$ cat src/rtl/md_pkg.sv
// Shared constants for the EX-stage multiply/divide back end.
// Op codes, FSM encoding and counter width.
package md_pkg;

  localparam int WIDTH = 32;
  localparam int CNT_W = 5;

  localparam logic [2:0] MD_NOP   = 3'd0;
  localparam logic [2:0] MD_MTHI  = 3'd1;
  localparam logic [2:0] MD_MTLO  = 3'd2;
  localparam logic [2:0] MD_MULWR = 3'd3;
  localparam logic [2:0] MD_DIVU  = 3'd4;
  localparam logic [2:0] MD_DIV   = 3'd5;

  typedef enum logic [1:0] {
    S_IDLE    = 2'd0,
    S_DIV_RUN = 2'd1,
    S_DIV_FIX = 2'd2
  } md_state_e;

endpackage

$ cat src/rtl/md_div_core.sv
// Iterative restoring divider on unsigned magnitudes, one quotient bit per step.
// Ports: clk, rst_n, start/a/b (load), step (advance), last, q, r.
module md_div_core
  import md_pkg::*;
(
  input  logic             clk,
  input  logic             rst_n,
  input  logic             start,
  input  logic             step,
  input  logic [WIDTH-1:0] a,
  input  logic [WIDTH-1:0] b,
  output logic             last,
  output logic [WIDTH-1:0] q,
  output logic [WIDTH-1:0] r
);

  logic [WIDTH-1:0] q_q, q_d;
  logic [WIDTH-1:0] r_q, r_d;
  logic [WIDTH-1:0] d_q, d_d;
  logic [CNT_W-1:0] cnt_q, cnt_d;
  logic [WIDTH:0]   trial;
  logic             ge;

  // Remainder stays below the divisor, so 32 bits hold it;
  // the shifted-in trial needs the 33rd bit only for the compare.
  assign trial = {r_q, q_q[WIDTH-1]};
  assign ge    = trial >= {1'b0, d_q};

  always_comb begin
    q_d   = q_q;
    r_d   = r_q;
    d_d   = d_q;
    cnt_d = cnt_q;
    if (start) begin
      q_d   = a;
      d_d   = b;
      r_d   = '0;
      cnt_d = '0;
    end else if (step) begin
      r_d   = ge ? (trial[WIDTH-1:0] - d_q)
                 : trial[WIDTH-1:0];
      q_d   = {q_q[WIDTH-2:0], ge};
      cnt_d = cnt_q + 1'b1;
    end
  end

  always_ff @(posedge clk or negedge rst_n) begin
    if (!rst_n) begin
      q_q   <= '0;
      r_q   <= '0;
      d_q   <= '0;
      cnt_q <= '0;
    end else begin
      q_q   <= q_d;
      r_q   <= r_d;
      d_q   <= d_d;
      cnt_q <= cnt_d;
    end
  end

  assign last = (cnt_q == {CNT_W{1'b1}});
  assign q    = q_q;
  assign r    = r_q;

endmodule

$ cat src/rtl/md_hilo_unit.sv
// HI/LO pair with MTHI/MTLO/MULWR writes and a 33-cycle iterative divider.
// Ports: op_valid/op_code/x/y/prod_*, busy, done, hi, lo; div0 with MD_DIV0_FLAG_EN.
module md_hilo_unit
  import md_pkg::*;
(
  input  logic             clk,
  input  logic             rst_n,
  input  logic             op_valid,
  input  logic [2:0]       op_code,
  input  logic [WIDTH-1:0] x,
  input  logic [WIDTH-1:0] y,
  input  logic [WIDTH-1:0] prod_lo,
  input  logic [WIDTH-1:0] prod_hi,
  output logic             busy,
  output logic             done,
  output logic [WIDTH-1:0] hi,
`ifdef MD_DIV0_FLAG_EN
  output logic [WIDTH-1:0] lo,
  output logic             div0
`else
  output logic [WIDTH-1:0] lo
`endif
);

  md_state_e        state_q, state_d;
  logic [WIDTH-1:0] hi_q, hi_d;
  logic [WIDTH-1:0] lo_q, lo_d;
  logic             done_q, done_d;
  logic             sq_q, sq_d;
  logic             sr_q, sr_d;

  logic             accept;
  logic             is_mthi, is_mtlo, is_mul;
  logic             is_divu, is_sdiv, is_div;
  logic [WIDTH-1:0] ax, ay;
  logic             core_start, core_step;
  logic             core_last;
  logic [WIDTH-1:0] core_q, core_r;

`ifdef MD_DIV0_FLAG_EN
  logic             z_q, z_d;
  logic             div0_q, div0_d;
  logic             y_zero;
  assign y_zero = (y == '0);
`endif

  assign accept  = op_valid && (state_q == S_IDLE);
  assign is_mthi = accept && (op_code == MD_MTHI);
  assign is_mtlo = accept && (op_code == MD_MTLO);
  assign is_mul  = accept && (op_code == MD_MULWR);
  assign is_divu = accept && (op_code == MD_DIVU);
  assign is_sdiv = accept && (op_code == MD_DIV);
  assign is_div  = is_divu || is_sdiv;

  assign ax = (is_sdiv && x[WIDTH-1]) ? -x : x;
  assign ay = (is_sdiv && y[WIDTH-1]) ? -y : y;

  assign core_start = is_div;
  assign core_step  = (state_q == S_DIV_RUN);

  md_div_core u_core (
    .clk   (clk),
    .rst_n (rst_n),
    .start (core_start),
    .step  (core_step),
    .a     (ax),
    .b     (ay),
    .last  (core_last),
    .q     (core_q),
    .r     (core_r)
  );

  always_comb begin
    state_d = state_q;
    hi_d    = hi_q;
    lo_d    = lo_q;
    done_d  = 1'b0;
    sq_d    = sq_q;
    sr_d    = sr_q;
`ifdef MD_DIV0_FLAG_EN
    z_d     = z_q;
    div0_d  = div0_q;
`endif
    unique case (state_q)
      S_IDLE: begin
        unique case (1'b1)
          is_mthi: begin
            hi_d   = x;
            done_d = 1'b1;
          end
          is_mtlo: begin
            lo_d   = x;
            done_d = 1'b1;
          end
          is_mul: begin
            hi_d   = prod_hi;
            lo_d   = prod_lo;
            done_d = 1'b1;
          end
          is_div: begin
            sq_d    = is_sdiv && (x[WIDTH-1] ^ y[WIDTH-1]);
            sr_d    = is_sdiv && x[WIDTH-1];
            state_d = S_DIV_RUN;
`ifdef MD_DIV0_FLAG_EN
            z_d = y_zero;
            if (y_zero) state_d = S_DIV_FIX;
            else        div0_d  = 1'b0;
`endif
          end
          default: ;
        endcase
      end
      S_DIV_RUN: begin
        if (core_last) state_d = S_DIV_FIX;
      end
      S_DIV_FIX: begin
        lo_d    = sq_q ? -core_q : core_q;
        hi_d    = sr_q ? -core_r : core_r;
        done_d  = 1'b1;
        state_d = S_IDLE;
`ifdef MD_DIV0_FLAG_EN
        // Core never stepped, so q still holds |x|;
        // re-signing it reproduces the raw dividend.
        if (z_q) begin
          lo_d   = '1;
          hi_d   = sr_q ? -core_q : core_q;
          div0_d = 1'b1;
        end
`endif
      end
      default: state_d = S_IDLE;
    endcase
  end

  always_ff @(posedge clk or negedge rst_n) begin
    if (!rst_n) begin
      state_q <= S_IDLE;
      hi_q    <= '0;
      lo_q    <= '0;
      done_q  <= 1'b0;
      sq_q    <= 1'b0;
      sr_q    <= 1'b0;
`ifdef MD_DIV0_FLAG_EN
      z_q     <= 1'b0;
      div0_q  <= 1'b0;
`endif
    end else begin
      state_q <= state_d;
      hi_q    <= hi_d;
      lo_q    <= lo_d;
      done_q  <= done_d;
      sq_q    <= sq_d;
      sr_q    <= sr_d;
`ifdef MD_DIV0_FLAG_EN
      z_q     <= z_d;
      div0_q  <= div0_d;
`endif
    end
  end

  assign busy = (state_q != S_IDLE);
  assign done = done_q;
  assign hi   = hi_q;
  assign lo   = lo_q;
`ifdef MD_DIV0_FLAG_EN
  assign div0 = div0_q;
`endif

endmodule
$ cat config.mk
export PLATFORM = asap7
export DESIGN_NAME = md_hilo_unit
export DESIGN_NICKNAME = d
export VERILOG_FILES = /design/src/rtl/md_pkg.sv /design/src/rtl/md_div_core.sv /design/src/rtl/md_hilo_unit.sv
export SDC_FILE = /design/constraint.sdc
export NUM_CORES = 1
export LEC_CHECK = 0
export ABC_AREA = 1
export BUFFER_PORTS_ARGS = -buffer_cell BUFx2_ASAP7_75t_R
export CAP_MARGIN = 20
export CORE_MARGIN = 1.5
export CORE_UTILIZATION = 65
export CORNER = TC
export DETAILED_ROUTE_END_ITERATION = 7
export PLACE_DENSITY = 0.88
export REMOVE_ABC_BUFFERS = 1
export SYNTH_ARGS = -nofsm -noshare
export SYNTH_HDL_FRONTEND = slang
export SYNTH_SLANG_ARGS = --single-unit
$ cat constraint.sdc
# times in ps, capacitances in fF
create_clock -name clk -period 740 [get_ports clk]
set_input_delay 148 -clock clk [delete_from_list [all_inputs] [get_ports clk]]
set_output_delay 148 -clock clk [all_outputs]
set_load 1 [all_outputs]
$ cat asap7_excerpts/config.mk
# Some lines of asap7/config.mk
# A value set with ?= is a default, which the design's own settings replace.
export DONT_USE_CELLS          = *x1p*_ASAP7* *xp*_ASAP7*
export DONT_USE_CELLS          += SDF* ICG*
export PLACE_DENSITY ?= 0.60
export MIN_ROUTING_LAYER       ?= M2
export MIN_CLK_ROUTING_LAYER   ?= M4
export MAX_ROUTING_LAYER       ?= M7
$ cat asap7_excerpts/tech.lef
# Some lines of asap7/lef/asap7_tech_1x_201209.lef
LAYER M2
  TYPE ROUTING ;
  DIRECTION HORIZONTAL ;
  WIDTH 0.018 ;
  PITCH 0.045 0.036 ;
END M2
LAYER M3
  TYPE ROUTING ;
  DIRECTION VERTICAL ;
  PITCH 0.036 ;
  WIDTH 0.018 ;
END M3
LAYER M4
  TYPE ROUTING ;
  DIRECTION HORIZONTAL ;
  PITCH 0.048 ;
  WIDTH 0.024 ;
END M4
LAYER M5
  TYPE ROUTING ;
  DIRECTION VERTICAL ;
  PITCH 0.048 ;
  WIDTH 0.024 ;
END M5
LAYER M6
  TYPE ROUTING ;
  DIRECTION HORIZONTAL ;
  PITCH 0.064 ;
  WIDTH 0.032 ;
END M6
LAYER M7
  TYPE ROUTING ;
  DIRECTION VERTICAL ;
  PITCH 0.064 ;
  WIDTH 0.032 ;
  TYPE ROUTING ;
  DIRECTION VERTICAL ;
END M7
# Some lines of asap7/lef/asap7sc7p5t_28_R_1x_220121a.lef
SITE asap7sc7p5t
  CLASS CORE ;
  SIZE 0.054 BY 0.270 ;
END asap7sc7p5t
$ cat asap7_excerpts/setRC.tcl
# Some lines of asap7/setRC.tcl
# kohm/um and fF/um, for estimates until the routed wires are extracted.
set_layer_rc -layer M2 -resistance 4.62311E-02 -capacitance 1.84542E-01
set_layer_rc -layer M3 -resistance 3.63251E-02 -capacitance 1.53955E-01
set_layer_rc -layer M4 -resistance 2.03083E-02 -capacitance 1.89434E-01
set_layer_rc -layer M5 -resistance 1.93005E-02 -capacitance 1.71593E-01
set_layer_rc -layer M6 -resistance 1.18619E-02 -capacitance 1.76146E-01
set_layer_rc -layer M7 -resistance 1.25311E-02 -capacitance 1.47030E-01
set_wire_rc -signal -resistance 3.23151E-02 -capacitance 1.73323E-01
set_wire_rc -clock -resistance 5.13971E-02 -capacitance 1.44549E-01
$ cat asap7_excerpts/cells.lib
/* Excerpt of the cell library that the flow read, with its values unchanged. It holds, for a
   selection of cell families, the type with the most instances after synthesis. It also covers part
   of the worst setup path after synthesis. Some of that path's arcs have their delay table, in
   full. Further tables are examples, with their first few index points only. All files have the
   units and conditions of the first. Everything else is left out. */
/* asap7/lib/NLDM/asap7sc7p5t_AO_RVT_TT_nldm_211120.lib.gz */
library (asap7sc7p5t_AO_RVT_TT_nldm_211120) {
  delay_model : table_lookup;
  capacitive_load_unit (1,ff);
  leakage_power_unit : "1pW";
  time_unit : "1ps";
  voltage_unit : "1V";
  nom_temperature : 25;
  nom_voltage : 0.7;
  operating_conditions (PVT_0P7V_25C) {
    process : 1;
    temperature : 25;
    voltage : 0.7;
  }
  power_lut_template (power_template_7x7_x1) {
    variable_1 : input_transition_time;
    variable_2 : total_output_net_capacitance;
  }
  cell (AOI21x1_ASAP7_75t_R) {
    area : 0.11664;
    leakage_power () {
      value : 126.959;
    }
    pin (Y) {
      direction : output;
      function : "(!A1 * !B) + (!A2 * !B)";
      internal_power () {
        related_pin : "B";
        when : "(!A1 * !A2)";
        rise_power (power_template_7x7_x1) {
          index_1 ("5, 10");
          index_2 ("0.36, 0.72");
          values ( \
            "0.253657, 0.257604", \
            "0.247912, 0.252821" \
          );
        }
      }
    }
    pin (A1) {
      direction : input;
      capacitance : 1.11252;
    }
    pin (A2) {
      direction : input;
      capacitance : 0.963289;
    }
    pin (B) {
      direction : input;
      capacitance : 1.13437;
    }
  }
}
/* asap7/lib/NLDM/asap7sc7p5t_INVBUF_RVT_TT_nldm_220122.lib.gz */
library (asap7sc7p5t_INVBUF_RVT_TT_nldm_211120) {
  lu_table_template (delay_template_7x7_x1) {
    variable_1 : input_net_transition;
    variable_2 : total_output_net_capacitance;
  }
  cell (INVx1_ASAP7_75t_R) {
    area : 0.04374;
    leakage_power () {
      value : 51.1588;
    }
    pin (Y) {
      direction : output;
      function : "!A";
      timing () {
        related_pin : "A";
        timing_sense : negative_unate;
        timing_type : combinational;
        cell_fall (delay_template_7x7_x1) {
          index_1 ("5, 10, 20, 40, 80, 160, 320");
          index_2 ("0.72, 1.44, 2.88, 5.76, 11.52, 23.04, 46.08");
          values ( \
            "6.00518, 8.39622, 13.0781, 22.4237, 41.1426, 78.379, 153.031", \
            "7.71302, 10.1596, 14.8368, 24.1492, 42.761, 80.0613, 154.617", \
            "10.1061, 13.3743, 18.4017, 27.697, 46.399, 83.5346, 158.105", \
            "13.269, 17.8226, 24.5832, 35.049, 53.655, 90.7296, 165.181", \
            "17.3575, 23.7179, 33.1966, 47.1425, 68.0362, 105.158, 179.514", \
            "22.5185, 31.2389, 44.3655, 63.7283, 92.1292, 134.491, 208.906", \
            "28.6074, 40.4989, 58.5851, 85.3283, 124.678, 182.428, 267.697" \
          );
        }
      }
    }
    pin (A) {
      direction : input;
      capacitance : 0.619928;
    }
  }
}
/* asap7/lib/NLDM/asap7sc7p5t_OA_RVT_TT_nldm_211120.lib.gz */
library (asap7sc7p5t_OA_RVT_TT_nldm_211120) {
  lu_table_template (delay_template_7x7_x1) {
    variable_1 : input_net_transition;
    variable_2 : total_output_net_capacitance;
  }
  cell (OAI21x1_ASAP7_75t_R) {
    area : 0.11664;
    pin (Y) {
      direction : output;
      function : "(!A1 * !A2) + (!B)";
      timing () {
        related_pin : "A2";
        timing_sense : negative_unate;
        timing_type : combinational;
        cell_rise (delay_template_7x7_x1) {
          index_1 ("5, 10, 20, 40, 80, 160, 320");
          index_2 ("0.72, 1.44, 2.88, 5.76, 11.52, 23.04, 46.08");
          values ( \
            "10.3322, 13.1683, 18.7966, 29.9517, 52.2451, 96.7766, 185.788", \
            "11.6909, 14.5349, 20.1832, 31.3675, 53.6559, 98.1501, 187.188", \
            "14.1583, 17.2087, 22.8561, 34.0502, 56.3046, 100.952, 189.98", \
            "17.7709, 21.4119, 27.9083, 39.3948, 61.8334, 106.403, 195.057", \
            "22.9054, 27.3503, 35.5232, 49.1045, 72.5953, 117.166, 206.036", \
            "29.9966, 36.0839, 46.4939, 63.1631, 91.4179, 138.746, 228.205", \
            "40.5997, 48.6266, 61.9226, 83.4973, 119.041, 175.968, 270.975" \
          );
        }
      }
    }
    pin (A1) {
      direction : input;
      capacitance : 1.1124;
    }
    pin (A2) {
      direction : input;
      capacitance : 0.952497;
    }
    pin (B) {
      direction : input;
      capacitance : 1.25069;
    }
  }
}
/* asap7/lib/NLDM/asap7sc7p5t_SIMPLE_RVT_TT_nldm_211120.lib.gz */
library (asap7sc7p5t_SIMPLE_RVT_TT_nldm_211120) {
  power_lut_template (power_template_7x7_x1) {
    variable_1 : input_transition_time;
    variable_2 : total_output_net_capacitance;
  }
  cell (NAND2x1_ASAP7_75t_R) {
    area : 0.08748;
    leakage_power () {
      value : 91.2355;
    }
    pin (Y) {
      direction : output;
      function : "(!A) + (!B)";
      internal_power () {
        related_pin : "B";
        rise_power (power_template_7x7_x1) {
          index_1 ("5, 10");
          index_2 ("0.72, 1.44, 2.88");
          values ( \
            "0.193895, 0.201608, 0.207855", \
            "0.186267, 0.19231, 0.1993" \
          );
        }
      }
    }
    pin (A) {
      direction : input;
      capacitance : 0.990183;
    }
    pin (B) {
      direction : input;
      capacitance : 0.990331;
    }
  }
  cell (NOR2x1_ASAP7_75t_R) {
    area : 0.08748;
    leakage_power () {
      value : 82.0628;
    }
    pin (Y) {
      direction : output;
      function : "(!A * !B)";
    }
    pin (A) {
      direction : input;
      capacitance : 1.00136;
    }
    pin (B) {
      direction : input;
      capacitance : 1.01718;
    }
  }
}
# Yosys cells after proc, flatten, opt, wreduce, memory -nomap -nowiden
# Index checks and enable logic that the tools add are counted.
# totals
elab_cells	69
regBits	170
in_bits	134
# classes
n_reduce_logical	19
addsub	6
mux	20
order_cmp	1
n_eq_ne	12
n_bitwise	1
# op_table
cell	count
32-bit 2-to-1 mux	9
32-bit case mux with 2 select lines	4
32-bit negation	4
33-bit by 32-bit >= comparator with 1-bit output	1
32-bit subtractor	1
5-bit 2-to-1 mux	2
1-bit logical AND	9
2-bit AND reduction	4
3-bit by 2-bit equality test with 1-bit output, second input constant	2
3-bit equality test, second input constant	2
3-bit inequality test, second input constant	2
2-bit nonzero test	3
5-bit by 1-bit adder with 5-bit output, second input constant	1
5-bit equality test, second input constant	1
2-bit 2-to-1 mux	2
2-bit case mux with 2 select lines	1
3-bit by 1-bit equality test with 1-bit output, second input constant	1
3-bit OR reduction	1
2-bit by 1-bit equality test with 1-bit output, second input constant	1
2-bit equality test, second input constant	1
2-bit logical NOT	1
2-bit by 1-bit inequality test with 1-bit output, second input constant	1
2-bit inequality test, second input constant	1
1-bit case mux with 2 select lines	1
other kinds (3)	3

# Depth between registers and ports, before layout
# logic_depth
ltp_word	6
depth_mapped	15

# Hierarchy
# From an unflattened synthesis, not the netlist that was laid out.
# hier_totals
hier_cells	2124
hier_area_um2	251.301
# by_module_without_submodules
mod	area_each_um2	cells_each	seq_area_each_um2	instances
md_hilo_unit	135.536	1213	26.157	1
md_div_core	115.765	911	38.287	1

# Worst setup path before layout
# Ideal clock, no wire load.
# synth_path
path_kind	in2reg
start	input op_valid
end	register u_core.q_q[26] (netlist: u_core.q[26])
path_buffers	3
stages	13
required_ps	716.6
arrival_ps	406.4
slack_ps	310.2
cell_sequence	INVx1 -> NOR2x1 -> AND3x1 -> BUFx3 -> AND3x1 -> BUFx3 -> INVx2 -> BUFx3 -> NOR2x1 -> INVx1 -> NAND3x1 -> AOI21x1 -> OAI21x1
# synth_between
elab_chain_len	5
elab_cells_between_ends	8
# synth_rtl
element	line	source
start, declared	md_hilo_unit.sv:8	input logic op_valid,
1-bit logical AND (*)	md_hilo_unit.sv:47	assign accept = op_valid && (state_q == S_IDLE);
1-bit logical AND	md_hilo_unit.sv:52	assign is_sdiv = accept && (op_code == MD_DIV);
1-bit logical AND	md_hilo_unit.sv:55	assign ax = (is_sdiv && x[WIDTH-1]) ? -x : x;
32-bit 2-to-1 mux	md_hilo_unit.sv:55	
32-bit 2-to-1 mux	md_div_core.sv:34	if (start) begin
end signal, assigned	md_div_core.sv:54	q_q <= q_d;
end, declared	md_div_core.sv:17	logic [WIDTH-1:0] q_q, q_d;
# Mark *: on every way between the ends. The rest lies on a longest branch, timed or not.
# A chain may end at the register's enable or synchronous reset.

# Final worst setup path
# layout_path
start	register state_q[0]
end	register u_core.d_q[15]
# layout_between
elab_chain_len	5
elab_cells_between_ends	7
# layout_rtl
element	line	source
start, declared	md_hilo_unit.sv:25	md_state_e state_q, state_d;
start signal, assigned	md_hilo_unit.sv:148	state_q <= state_d;
2-bit logical NOT (*)	md_hilo_unit.sv:47	
1-bit logical AND (*)	md_hilo_unit.sv:47	
1-bit logical AND	md_hilo_unit.sv:52	
1-bit logical AND	md_hilo_unit.sv:56	assign ay = (is_sdiv && y[WIDTH-1]) ? -y : y;
32-bit 2-to-1 mux	md_hilo_unit.sv:56	
end signal, assigned	md_div_core.sv:51	d_q <= '0;
end signal, assigned	md_div_core.sv:56	d_q <= d_d;
end, declared	md_div_core.sv:19	logic [WIDTH-1:0] d_q, d_d;
# Marked as above.

# The excerpt's cells in the synthesized netlist
# synth_cells_by_type
lib_cell	count	area_um2
INVx1	336	14.697
NAND2x1	215	18.808
AOI21x1	177	20.645
NOR2x1	176	15.396
OAI21x1	165	19.246
types not in the excerpt (36)	968	153.250
total	2037	242.043

# Worst setup path after synthesis, arc by arc
# Ideal clock, no wire load.
# synth_path_start
path_kind	in2reg
port_arrival_ps	148.0
# synth_arcs
lib_cell	pins	edges	input_transition_ps	fanout	load_fF	arc_delay_ps
INVx1	A -> Y	rise -> fall	0.0	1	1.00	5.2
NOR2x1	A -> Y	fall -> rise	7.7	3	1.77	14.5
AND3x1	A -> Y	rise -> rise	22.2	1	0.63	26.1
BUFx3	A -> Y	rise -> rise	12.2	10	6.45	25.4
AND3x1	A -> Y	rise -> rise	23.0	1	0.63	26.3
BUFx3	A -> Y	rise -> rise	12.2	10	8.61	28.3
INVx2	A -> Y	rise -> fall	29.2	8	5.93	21.2
BUFx3	A -> Y	fall -> fall	25.4	10	9.65	34.1
NOR2x1	B -> Y	fall -> rise	26.1	2	1.73	18.5
INVx1	A -> Y	rise -> fall	23.4	1	1.15	12.7
NAND3x1	C -> Y	fall -> rise	13.6	1	1.10	18.9
AOI21x1	A1 -> Y	rise -> fall	22.9	1	0.95	13.7
OAI21x1	A2 -> Y	fall -> rise	19.2	1	0.56	13.3
# synth_capture
arrival_ps	406.4
required_ps	716.6
slack_ps	310.2

==> metrics <==
RSZ-0062 raised after global routing no; CTS H-tree depth 4; worst-case clock buffer depth 2; max-cap violations 0; Ys Warns 1; main combinational cell family by area after synthesis compound AO/OA/AOI/OAI gates; Clock Skew 7.37 ps; vias per std cell approximately 7.6; Crit Path Class register to register; # resized after CTS 0; status complete, no violations; Synth async-reset ratio between 90% and 100%; IO Port Bufs slightly below 200; fin crit share between 70% and 80%; worst slew pin tran 275 ps; remaining antenna violation count 0; Max VDD drop roughly 2.9 mV; count of different cell masters after synthesis 41; Detailed Place HPWL 4710 µm; register area share after synthesis between 20% and 30%; grt peak-use layer M3; CP max stage cell DFFASRHQNx1; Total Nets Final roughly 2.5k; Core Util, Final 72.7%; routed len/inst between 2 and 2.5 µm; gpl congestion 0.643; Worst Reg-to-Reg Cells 11; clock sink total 170; cts bufs inserted 17; row count just over 70; min Tclk post-route about 550 ps; Cell Area, Synth between 200 and 250 µm²; hold buffer count at CTS 0; Worst slew margin ~14%; adder-cell share of the synthesized area less than 1%; post-synthesis xor/xnor area fraction a little over 7%; Initial DRC Count between 400 and 500; grt M2 use 29.9%; Pre-antenna DRT Iters 4; initial core utilization about 65%; CTS tree built; Hold Path Stages 1; drt total wl around 5900 µm; die area between 400 and 500 µm²; Hold WC Path Type register to register; later-pin clock latency in the skew report 92 ps; Area growth syn-to-layout 11.0%; die height ~22 µm; first-pass GRT wire length about 9000 µm; largest net degree at the start of global routing 110; Avg Cell Area, Syn 0.119 µm²; Die Width between 20 and 25 µm; CP required 822 ps; top cell type by total area after synthesis DFFASRHQNx1; io pins 200; pwr dens 8430 nW/µm²; diode count 0; slowest stage delay, CP about 120 ps; most frequent cells in the layout 334 x INVx1, 215 x NAND2x1, 198 x BUFx2, 177 x AOI21x1, 176 x NOR2x1; Global Route Usage Sum between 10% and 20%; total grt overflow 0; Startpoint Class register; crit-path most repeated cell NOR2x1; number of global-route vias before repair 17.6k; Arr. time, crit path 631 ps; Hold Vio Cnt, Final 0; CP max FO 22; synth top area cells DFFASRHQNx1 27%, AOI21x1 8.5%, OAI21x1 8.0%, NAND2x1 7.8%, NOR2x1 6.4%; DR vias between 15k and 20k; Global Route M3 Usage 31.4%; worst path cell trace NAND2x1, NOR2x1, AND3x1, NAND2x1, NOR2x1, BUFx3, INVx1, NOR2x1, AOI21x1, XNOR2x2, AO21x1; share of the synthesized area in the top cell type between 20% and 30%; Yosys reg bits 170; commonest non-fill, non-tap cell in the layout INVx1; Setup Fix Bufs, Post-CTS 0; clk slew on worst S/H paths approximately 22 ps; Compound-Gate Fraction of Synth Area between 20% and 30%; P_leak 188 nW; DRC Markers 0; setup violators final 0; Post-DP Area between 200 and 300 µm²; Achievable Freq approximately 1800 MHz; share of layout cells above drive strength 1 25.0%; Synth Instances about 2.0k; M4 usage slightly above 3%; Critical Path Sink Type register; post-route cell area 269 µm²; Clock Tree Root BUFx4; Simple-Gate Fraction of Synth Area between 20% and 30%; Post-synth top flop DFFASRHQNx1; Slew Viols, Final 0; core footprint about 370 µm²
## layout make-up
cell class / count / area (µm²)
tap: 142 / 4.14
inverter: 342 / 15.1
clock buffer: 17 / 3.37
fill: 1793 / 101
clock inverter: 15 / 3.11
tie: 170 / 7.44
sequential: 170 / 64.4
multi-input combinational: 1426 / 154
timing repair buffer: 218 / 16.5
## flip-flops by register name, summed over array words and instances, names as in the netlist
| register | cells |
|---|---|
| u_core.q | 32 |
| lo | 32 |
| u_core.d_q | 32 |
| u_core.r | 32 |
| done | 1 |
| sr_q | 1 |
| sq_q | 1 |
| hi | 32 |
| u_core.cnt_q | 5 |
| state_q | 2 |
## worst max-delay path, delay by kind of cell (launching register included)
kind | cells | cell delay (ps)
and+or+nand+nor | 6 | 203
AOI/OAI and AO/OA | 2 | 43
buffers and inverters | 2 | 128
xor gates and xnor gates | 1 | 37
DFF | 1 | 117
## synthesized netlist by cell type (all sizes together), types with 2 or more instances
master / number
AND2: 116
AND3: 40
AND4: 6
AO21: 126
AO22: 2
AO221: 3
AO32: 32
AOI21: 177
AOI22: 19
AOI221: 3
BUF: 98
DFFASRHQN: 170
INV: 342
MAJ: 4
NAND2: 222
NAND3: 39
NOR2: 189
NOR3: 23
OA21: 64
OA211: 9
OAI21: 165
OAI22: 25
OR2: 10
OR3: 31
OR4: 7
XNOR2: 38
XOR2: 71
## path summary, 6_finish.rpt
check,start,endpoint,slack [ps]
worst max-delay path,state_q[0],u_core.d_q[15],191
worst max register to register,state_q[0],u_core.d_q[15],191
min in group asynchronous,rst_n,lo[5],59
worst min-delay path,lo[6],lo[6],57
worst min register to register,lo[6],lo[6],57
max in group asynchronous,rst_n,u_core.r[24],525
## metal layers
| layer | share of wire (%) | wire (µm) |
|---|---|---|
| M4 | 13 | 761 |
| M6 | 0 | 0 |
| M2 | 30 | 1800 |
| M7 | 0 | 0 |
| M3 | 53 | 3110 |
| M5 | 4.1 | 241 |
## through the flow
stage / hold slack (ps) / std cells / setup slack [ps] / setup TNS [ps] / total power [mW]
4_1_cts: 57.2 / 2500 / 208 / 0 / 2.25
6_report: 56.6 / 2500 / 191 / 0 / 2.26
3_3_place_gp: 57.1 / 2468 / 206 / 0 / 1.99
3_5_place_dp: 57.7 / 2468 / 195 / 0 / 2.01
5_1_grt: 59.5 / 2500 / 181 / 0 / 2.34
2_1_floorplan: 54.8 / 2108 / -258 / -10986 / 1.80
## where the power goes
part           internal [mW]  switching [mW]  leakage (nW)
logic                  0.606           0.832           150
clock network          0.110           0.130          7.43
registers              0.422           0.163          30.5
## kinds of logic after synthesis
| group | after synthesis |
|---|---|
| AO/OA/AOI/OAI | 628 |
| XOR/XNOR | 109 |
| adder cells (fa/ha/maj) | 5 |
| buffers and inverters | 440 |
| flip-flops | 170 |
| other | 1 |
| AND/OR/NAND/NOR | 684 |
(Power assumes the default switching activity.)
